<file path="src/rtl/fault_seq_pkg.sv">
// fault_seq_pkg: shared state encoding and sa_mask layout for the fault sequencer.
package fault_seq_pkg;
  typedef enum logic [2:0] {IDLE, GOLDEN, SA0, SA1, DONE} state_e;
  localparam int MASK_SA0 = 0;
  localparam int MASK_SA1 = 1;
  function automatic state_e first_pass(input logic [1:0] mask);
    return mask[MASK_SA0] ? SA0 : mask[MASK_SA1] ? SA1 : DONE;
  endfunction
endpackage

</file>
<file path="src/rtl/fault_dwell_cnt.sv">
// fault_dwell_cnt: DWELL-modulo strobe counter; wrap marks the strobe that ends a dwell.
module fault_dwell_cnt #(
  parameter int DWELL = 1
) (
  input  logic clk,
  input  logic rst,
  input  logic inc,
  input  logic clr,
  output logic wrap
);
  localparam int W = (DWELL > 1) ? $clog2(DWELL) : 1;
  logic [W-1:0] cnt_q, cnt_d;
  assign wrap = inc && !clr && (cnt_q == W'(DWELL - 1));
  always_comb cnt_d = (clr || wrap) ? '0 : inc ? cnt_q + W'(1) : cnt_q;
  always_ff @(posedge clk or posedge rst) begin
    if (rst) cnt_q <= '0;
    else cnt_q <= cnt_d;
  end
endmodule

</file>
<file path="src/rtl/fault_seq_ctrl.sv">
// fault_seq_ctrl: sequences golden, stuck-at-0 and stuck-at-1 passes over NSITES fault sites.
module fault_seq_ctrl
  import fault_seq_pkg::*;
#(
  parameter int NSITES = 10,
  parameter int DWELL = 1,
  parameter int GOLDEN_EN = 1,
  localparam int IDXW = (NSITES > 1) ? $clog2(NSITES) : 1
) (
  input  logic              clk,
  input  logic              rst,
  input  logic              start,
  input  logic              abort,
  input  logic [1:0]        sa_mask,
  input  logic              INC,
  output logic [NSITES-1:0] FEN,
  output logic              fault,
  output logic              golden,
  output logic              busy,
  output logic [IDXW-1:0]   fault_idx,
  output logic              END
);
  state_e state_q, state_d;
  logic [1:0] mask_q, mask_d;
  logic [IDXW-1:0] idx_q, idx_d;
  logic [NSITES-1:0] fen_q;
  logic fault_q, golden_q, busy_q, end_q;
  logic start_acc, running, last, wrap;
  assign start_acc = start && (state_q == IDLE || state_q == DONE);
  assign running = state_q == GOLDEN || state_q == SA0 || state_q == SA1;
  assign last = idx_q == IDXW'(NSITES - 1);
  fault_dwell_cnt #(.DWELL(DWELL)) u_dwell (
    .clk (clk),
    .rst (rst),
    .inc (INC && running && !abort),
    .clr (abort || start_acc),
    .wrap(wrap)
  );
  always_comb begin
    state_d = state_q;
    mask_d = mask_q;
    idx_d = idx_q;
    case (state_q)
      IDLE, DONE: if (start_acc) begin
        mask_d = sa_mask;
        idx_d = '0;
        state_d = (GOLDEN_EN != 0) ? GOLDEN : first_pass(sa_mask);
      end
      GOLDEN: if (wrap) state_d = first_pass(mask_q);
      SA0, SA1: if (wrap) begin
        idx_d = last ? '0 : idx_q + IDXW'(1);
        if (last) state_d = (state_q == SA0 && mask_q[MASK_SA1]) ? SA1 : DONE;
      end
      default: begin
        state_d = IDLE;
        idx_d = '0;
      end
    endcase
    if (abort) begin
      state_d = IDLE;
      idx_d = '0;
    end
  end
  // Outputs are computed from the next state so they change on the same edge as the state.
  always_ff @(posedge clk or posedge rst) begin
    if (rst) begin
      state_q <= IDLE;
      mask_q <= '0;
      idx_q <= '0;
      fen_q <= '0;
      fault_q <= 1'b0;
      golden_q <= 1'b0;
      busy_q <= 1'b0;
      end_q <= 1'b0;
    end else begin
      state_q <= state_d;
      mask_q <= mask_d;
      idx_q <= idx_d;
      fen_q <= (state_d == SA0 || state_d == SA1) ? NSITES'(1) << idx_d : '0;
      fault_q <= state_d == SA1;
      golden_q <= state_d == GOLDEN;
      busy_q <= state_d == GOLDEN || state_d == SA0 || state_d == SA1;
      end_q <= state_d == DONE;
    end
  end
  assign FEN = fen_q;
  assign fault = fault_q;
  assign golden = golden_q;
  assign busy = busy_q;
  assign fault_idx = idx_q;
  assign END = end_q;
endmodule

</file>
<file path="config.mk">
export PLATFORM = ihp-sg13g2
export DESIGN_NAME = fault_seq_ctrl
export DESIGN_NICKNAME = d
export VERILOG_FILES = /design/src/rtl/fault_seq_pkg.sv /design/src/rtl/fault_dwell_cnt.sv /design/src/rtl/fault_seq_ctrl.sv
export SDC_FILE = /design/constraint.sdc
export NUM_CORES = 1
export LEC_CHECK = 0
export BUFFER_PORTS_ARGS = -buffer_cell sg13g2_buf_4
export CORE_UTILIZATION = 45
export CTS_CLUSTER_DIAMETER = 40
export DETAILED_ROUTE_END_ITERATION = 10
export PLACE_DENSITY = 0.68
export SYNTH_ARGS = -nofsm -noshare
export SYNTH_HDL_FRONTEND = slang
export SYNTH_HIERARCHICAL = 1
export SYNTH_SLANG_ARGS = --single-unit
</file>
<file path="constraint.sdc">
create_clock -name clk -period 3 [get_ports clk]
set_input_delay 0 -clock clk [delete_from_list [all_inputs] [get_ports clk]]
set_output_delay 0 -clock clk [all_outputs]
set_load 0.05 [all_outputs]
</file>
==> results of run 1 <==
## power breakdown
group | total (uW) | internal [uW] | switching, uW
sequential | 427 | 423 | 3.86
clock | 126 | 62.4 | 63.2
combinational | 43.5 | 20.9 | 22.6
total | 596 | 506 | 89.7
## synth_stat cells (2+ instances only)
master / number / area share [%]
nor3_1: 9 / 3.7
buf_8: 2 / 2.1
nor3_2: 2 / 1.5
nor4_1: 3 / 1.5
dfrbpq_1: 23 / 51
nand3_1: 2 / 0.82
nor2_1: 17 / 5.6
nor2b_1: 5 / 2.0
mux2_1: 2 / 1.6
nand2_2: 2 / 0.98
a21oi_1: 5 / 2.0
or2_1: 7 / 2.9
inv_1: 10 / 2.5
o21ai_1: 3 / 1.2
nand2_1: 7 / 2.3
nand2b_1: 10 / 4.1
and2_1: 4 / 1.6
a221oi_1: 5 / 3.3
## layout make-up
type	instances	area, sq um
clock buffer	5	72.6
clock inverter	1	5.44
fill	272	2080
inverter	11	65.3
multi-input combinational	94	922
sequential	23	1130
timing repair buffer	35	464
## metrics by stage
step	cell area (sq um)	power (uW)	util, %	hold slack [ns]
floorplan	2220	462	-	0.0559
global placement	2510	472	53.1	0.175
detailed placement	2510	472	53.1	0.178
CTS	2660	601	56.1	0.0522
global route	2660	617	56.1	0.0671
finish	2660	596	56.1	0.0669
## kinds of logic after synthesis
group	after synthesis	share of synthesized area, %
AND/OR/NAND/NOR	75	30.8
flip-flops	23	50.9
multiplexers	3	2.54
buffers and inverters	15	7.53
AO/OA/AOI/OAI	15	7.62
XOR/XNOR	1	0.655
## what timing repair did
item,4_1_cts,5_1_grt
hold buffers,4,0
gates resized for setup,0,0
setup buffers,0,0
hold endpoints to repair,8,0
## registers in the layout (all words and copies together) (netlist names)
signal,cells
u_dwell/cnt_q,1
fault,1
mask_q,2
state_q,2
END,1
fault_idx,4
FEN,10
busy,1
golden,1
## routing by layer
| layer | wire length [um] | GRT usage [%] |
|---|---|---|
| Metal5 | 0 | 0 |
| Metal4 | 102 | 0 |
| Metal3 | 1610 | 7.45 |
| Metal2 | 1990 | 13.4 |
## path summary, 6_finish.rpt
| check | start | end | slack (ns) | depth (start not counted) |
|---|---|---|---|---|
| max reg2reg | state_q[1] | FEN[1] | 1.15 | 8 |
| min | start | END | 0.07 | 4 |
| min reg2reg | u_dwell/cnt_q | u_dwell/cnt_q | 0.30 | 2 |
| max in group asynchronous | rst | busy | 2.02 | 5 |
| max | abort | FEN[1] | 1.15 | 10 |
| min in group asynchronous | rst | u_dwell/cnt_q | 0.39 | 3 |
## worst reg2reg max path, stage by stage (launching register included)
cell and delay (ns):
dfrbpq_1 0.26, nor2_1 0.08, and2_1 0.12, or2_1 0.14, nor3_2 0.23, nand3_1 0.12
a221oi_1 0.44, nand4_1 0.25, nor2_1 0.08
==> impl_metrics.csv, run 1 <==
group,metric,value,unit
layout,final_cell_mix,"29 x buf_4, 23 x dfrbpq_1, 17 x nor2_1, 11 x inv_1, 10 x nand2b_1",
place,dp.cells,159,
route,vias,1006,
layout,stdcell_count,169,
global_route,antenna_found_initial,0,
power,p_leak,0.144,uW
critical_path,cp_num_buf_inv,3,
floorplanning,start_util,46.8,%
critical_path,cp-end-kind,"flop",
place,hpwl,2890,um
place,io_buffers,24,
sta,min_period,1.85,ns
floorplanning,fp.dieW,105,um
layout,syn2layout_area_growth,19.9,%
synth,synthDistinctLibCells,32,
route,drcViolationCount,0,
global_route,grt_overflow,0,
critical_path,path_delay_family,"simple AND/OR/NAND/NOR gates",
critical_path,cp_slowest_cell,"a221oi_1",
place,place.gp.congestion,0.474,
route,wl,3700,um
power,powerDensity,224,nW/um^2
clock_tree,clk_latency,0.19,ns
global_route,grt_pass1_wl,6120,um
sta,layout_worst_path_cycle_share,61.8,%
floorplanning,ios,25,
sta,rsz0062_at_grt,"no",
floorplanning,core.rowCount,18,
critical_path,slowest_delay,0.44,ns
global_route,grt_pass1_vias,1014,
sta,fanout_violations,0,
critical_path,crit_chain,"dlygate4sd3_1, buf_4, or2_1, nor3_1, inv_1, nor3_2, nand3_1, a221oi_1, nand4_1, nor2_1",
critical_path,worstPathRequired,3.06,ns
sta,fmax,539,MHz
sta,slew_violations,0,
route,wl_per_cell,21.9,um
layout,layout_commonest_cell,"buf_4",
run,max_cap_viol_count,0,
clock_tree,cts_made_buffers,5,
min_path,hold_path.class,"primary input to flop",
global_route,grt_max_degree,9,
synth,synth_sequential_area_ratio,50.9,%
critical_path,start_kind,"primary input",
layout,nNetsFinal,177,
route,first_pass_iters,4,
run_status,status,"complete, no violations",
floorplanning,dieArea,11100,sq um
sta,hold_violations,0,
clock_tree,cts.clk_slew.worst_paths,0.05,ns
power,max-vdd-ir-drop,0.00115,V
critical_path,crit_type,"primary input to flop",
clock_tree,cts_tree,"built",
place,pre_cts_ws,1.19,ns
synth,ys_ff_latch,23,
clock_tree,cts.sink_count,23,
clock_tree,cts_root_buffer,"buf_4",
synth,syn_area_per_cell,16.8,sq um
critical_path,path_max_fanout,8,
synth,syn_inst,132,
layout,antennaDiodeCount,0,
floorplanning,tapCellCount,0,
sta,tightest_slew,0.501,ns
synth,synthFlopType,"dfrbpq_1",
synth,yosys_warnings,4,
route,vias_per_cell,5.95,
route,ant_nets,0,
floorplanning,core_area,4740,sq um
sta,fin_ws,1.15,ns
layout,final_layout_size_suffix_gt1_share,22.5,%
sta,slew_headroom,80.0,%
route,dr.first_iter.drc_count,64,
sta,skew,0.00584,ns
sta,tns,0,ns
global_route,gr-usage-all-layers,5.02,%
clock_tree,htree_num_levels,2,
sta,final-setup-viol-count,0,
critical_path,arrival,1.92,ns
clock_tree,cts_buffer_depth,2,
synth,synth_nets,139,
floorplanning,fp.dieH,105,um
synth,netlist_area,2220,sq um
Note: power is estimated with default switching activity, not from simulation.
==> run 2: changes to the inputs <==
ABC_AREA = 1   (was unset)
PLACE_DENSITY = 0.71   (was 0.68)
clock period = 1.5 ns   (was 3 ns; I/O delays follow)
==> run 2 against run 1 <==
Against the previous run: largest cell class unchanged; register-to-register slack worse by 1.2 ns; critical path depth is 5 higher; final cell count is 27% higher; design area is 12% higher; highest routed layer unchanged; the flow now finishes with violations (setup timing); critical path type is now flop to flop; total power is 93% higher; sequential power is 97% higher; non-clock buffer count is 42 higher.
==> impl_metrics.csv, run 2 <==
group,metric,value,unit
route,dr.first_iter.drc_count,135,
synth,synth.cells.most_frequent,"24 x nand2_1, 23 x dfrbpq_1, 17 x inv_1, 12 x nor2_1, 10 x nor3_1",
critical_path,cp_slowest_cell,"dfrbpq_2",
run_status,status,"complete, but fails checks",
global_route,grt_pass1_wl,6490,um
layout,seqCellArea,1130,sq um
critical_path,cp-end-kind,"flop",
critical_path,arrival,1.65,ns
place,io_buffers,24,
sta,rsz0062_at_grt,"yes",
layout,layout_commonest_cell,"buf_1",
synth,synth_sequential_area_ratio,54.3,%
power,p_leak,0.104,uW
run,max_cap_viol_count,0,
floorplanning,core.rowCount,17,
global_route,antenna_found_initial,0,
floorplanning,start_util,48.1,%
layout,fin_util,68.7,%
layout,multi_input_area,867,sq um
route,ant_nets,0,
route,metal2Wirelength,2470,um
clock_tree,htree_num_levels,2,
floorplanning,fp.dieH,103,um
sta,fmax,638,MHz
clock_tree,cts_root_buffer,"buf_2",
layout,largest_reg_flops,10,
sta,fin_ws,-0.0675,ns
synth,syn_area_per_cell,15.6,sq um
synth,synth.most_common_cell,"nand2_1",
layout,syn2layout_area_growth,42.9,%
synth,synthSimpleGateAreaFrac,30.0,%
place,place.gp.congestion,0.466,
synth,synth_mux_area_share,1.75,%
global_route,grt_overflow,0,
place,hpwl,2920,um
critical_path,crit_chain,"nor2_2, inv_2, buf_1, buf_1, buf_1, buf_1, buf_1, buf_1, buf_1, buf_1, nor2_1, a21oi_1, nand2b_1, nand2_1, nor2_1",
synth,synth_comb_area_leader,"simple AND/OR/NAND/NOR gates",
route,dr_wl_metal4,569,um
synth,netlist_area,2080,sq um
synth,ys_top_cells_by_area,"dfrbpq_1 54%, nand2_1 8.4%, inv_1 4.5%",
floorplanning,dieArea,10600,sq um
synth,syn_inst,133,
clock_tree,cts_tree,"built",
sta,min_period,1.57,ns
critical_path,path_delay_family,"buffers and inverters",
synth,synth_compound_area_share,6.03,%
clock_tree,clk_latency,0.22,ns
clock_tree,cts_buffer_depth,2,
route,wl,5020,um
clock_tree,cts_made_buffers,5,
synth,synth_nets,140,
global_route,grt_max_degree,9,
clock_tree,cts.clk_slew.worst_paths,0.08,ns
critical_path,path_max_fanout,4,
global_route,grt_pass1_vias,1069,
critical_path,cp_num_buf_inv,9,
sta,tightest_slew,0.244,ns
route,vias,1248,
sta,hold_ws,0.0329,ns
route,first_pass_iters,4,
critical_path,critPathMostFrequentCell,"buf_1",
synth,yosys.area_share.xor_xnor,0.699,%
route,drcViolationCount,0,
synth,synthDistinctLibCells,23,
global_route,gr-usage-all-layers,5.70,%
critical_path,crit_type,"flop to flop",
sta,layout_worst_path_cycle_share,105,%
sta,slew_violations,0,
place,dp.cells,164,
sta,fanout_violations,0,
floorplanning,fp.dieW,103,um
layout,nNetsFinal,223,
sta,slew_headroom,90.3,%
power,powerDensity,387,nW/um^2
synth,synth_top_cell_by_area,"dfrbpq_1",
route,vias_per_cell,5.80,
place,pre_cts_ws,-0.0392,ns
synth,ys_ff_latch,23,
floorplanning,core_area,4320,sq um
clock_tree,cts.sink_count,23,
sta,skew,0.0171,ns
floorplanning,tapCellCount,0,
sta,final-setup-viol-count,8,
synth,synthFlopType,"dfrbpq_1",
layout,final_cell_mix,"46 x buf_1, 25 x buf_4, 22 x dfrbpq_1, 21 x nand2_1, 16 x inv_1",
synth,yosys_warnings,4,
power,max-vdd-ir-drop,0.00341,V
layout,final_layout_size_suffix_gt1_share,29.3,%
route,wl_per_cell,23.3,um
layout,antennaDiodeCount,0,
critical_path,start_kind,"flop",
layout,fill_cells,207,
sta,hold_violations,0,
min_path,hold_path.class,"primary input to flop",
layout,stdcell_count,215,
critical_path,slowest_delay,0.23,ns
run_status,violations,"setup timing",
floorplanning,ios,25,
critical_path,worstPathRequired,1.58,ns
synth,yosysTopAreaCellShare,54.3,%
route,wl_metal3,1980,um
==> run 2: cell count changes after synthesis, moves of 7 or more <==
| cell | delta |
|---|---|
| inv_1 | +7 |
| nand2_1 | +17 |
| nand2b_1 | -8 |
| or2_1 | -7 |
==> run 2: path summary, 6_finish.rpt <==
| kind | depth (start not counted) | slack [ns] | endpoint | startpoint |
|---|---|---|---|---|
| max | 15 | -0.07 | golden | state_q[0] |
| min | 4 | 0.03 | fault | abort |
| max reg2reg | 15 | -0.07 | golden | state_q[0] |
| min reg2reg | 2 | 0.30 | u_dwell/cnt_q | u_dwell/cnt_q |
| max in group asynchronous | 4 | 0.62 | FEN[4] | rst |
| min in group asynchronous | 3 | 0.35 | u_dwell/cnt_q | rst |
==> run 2: metrics by stage <==
stage          area (sq um)  total power (uW)  TNS (ns)
2_1_floorplan          2080               896         0
3_3_place_gp           2470               921         0
3_5_place_dp           2470               922    -0.160
4_1_cts                2600              1120         0
5_1_grt                2970              1180     -2.14
6_report               2970              1150    -0.193
==> run 2: power breakdown <==
group	internal [uW]	switching, uW
clock	68.8	133
combinational	51.1	53.5
sequential	835	7.85
==> run 2: per-layer routing <==
layer,vias to the layer above,global-route usage [%],part of all wire (%)
Metal1,608,-,-
Metal4,0,0,11
Metal3,88,8.59,39
Metal2,552,15.1,49
Metal5,-,0,0
==> run 2: cells by family (layout without fill, tap and decap cells) <==
group | Yosys count | in the layout
buffers and inverters | 23 | 105
flip-flops | 23 | 23
AO/OA/AOI/OAI | 13 | 13
AND/OR/NAND/NOR | 71 | 71
multiplexers | 2 | 2
XOR/XNOR | 1 | 1
==> run 2: layout make-up <==
type	count	area share [%]
clock buffer	5	1.53
multi-input combinational	87	29.2
clock inverter	1	0.183
sequential	23	38.0
inverter	22	4.71
timing repair buffer	77	26.3
==> run 2: worst min-delay path, stage by stage <==
cell and delay (ns):
buf_4 0.08, a21oi_1 0.06, nand2_2 0.06, nor2b_1 0.03
==> run 2: repair_timing <==
action | 4_1_cts | 5_1_grt
hold buffers | 4 | 0
resized for setup | 2 | 16
setup endpoints to repair | 10 | 13
endpoints found under the hold margin | 6 | 0
setup buffers | 1 | 41
pin swaps | 1 | 11
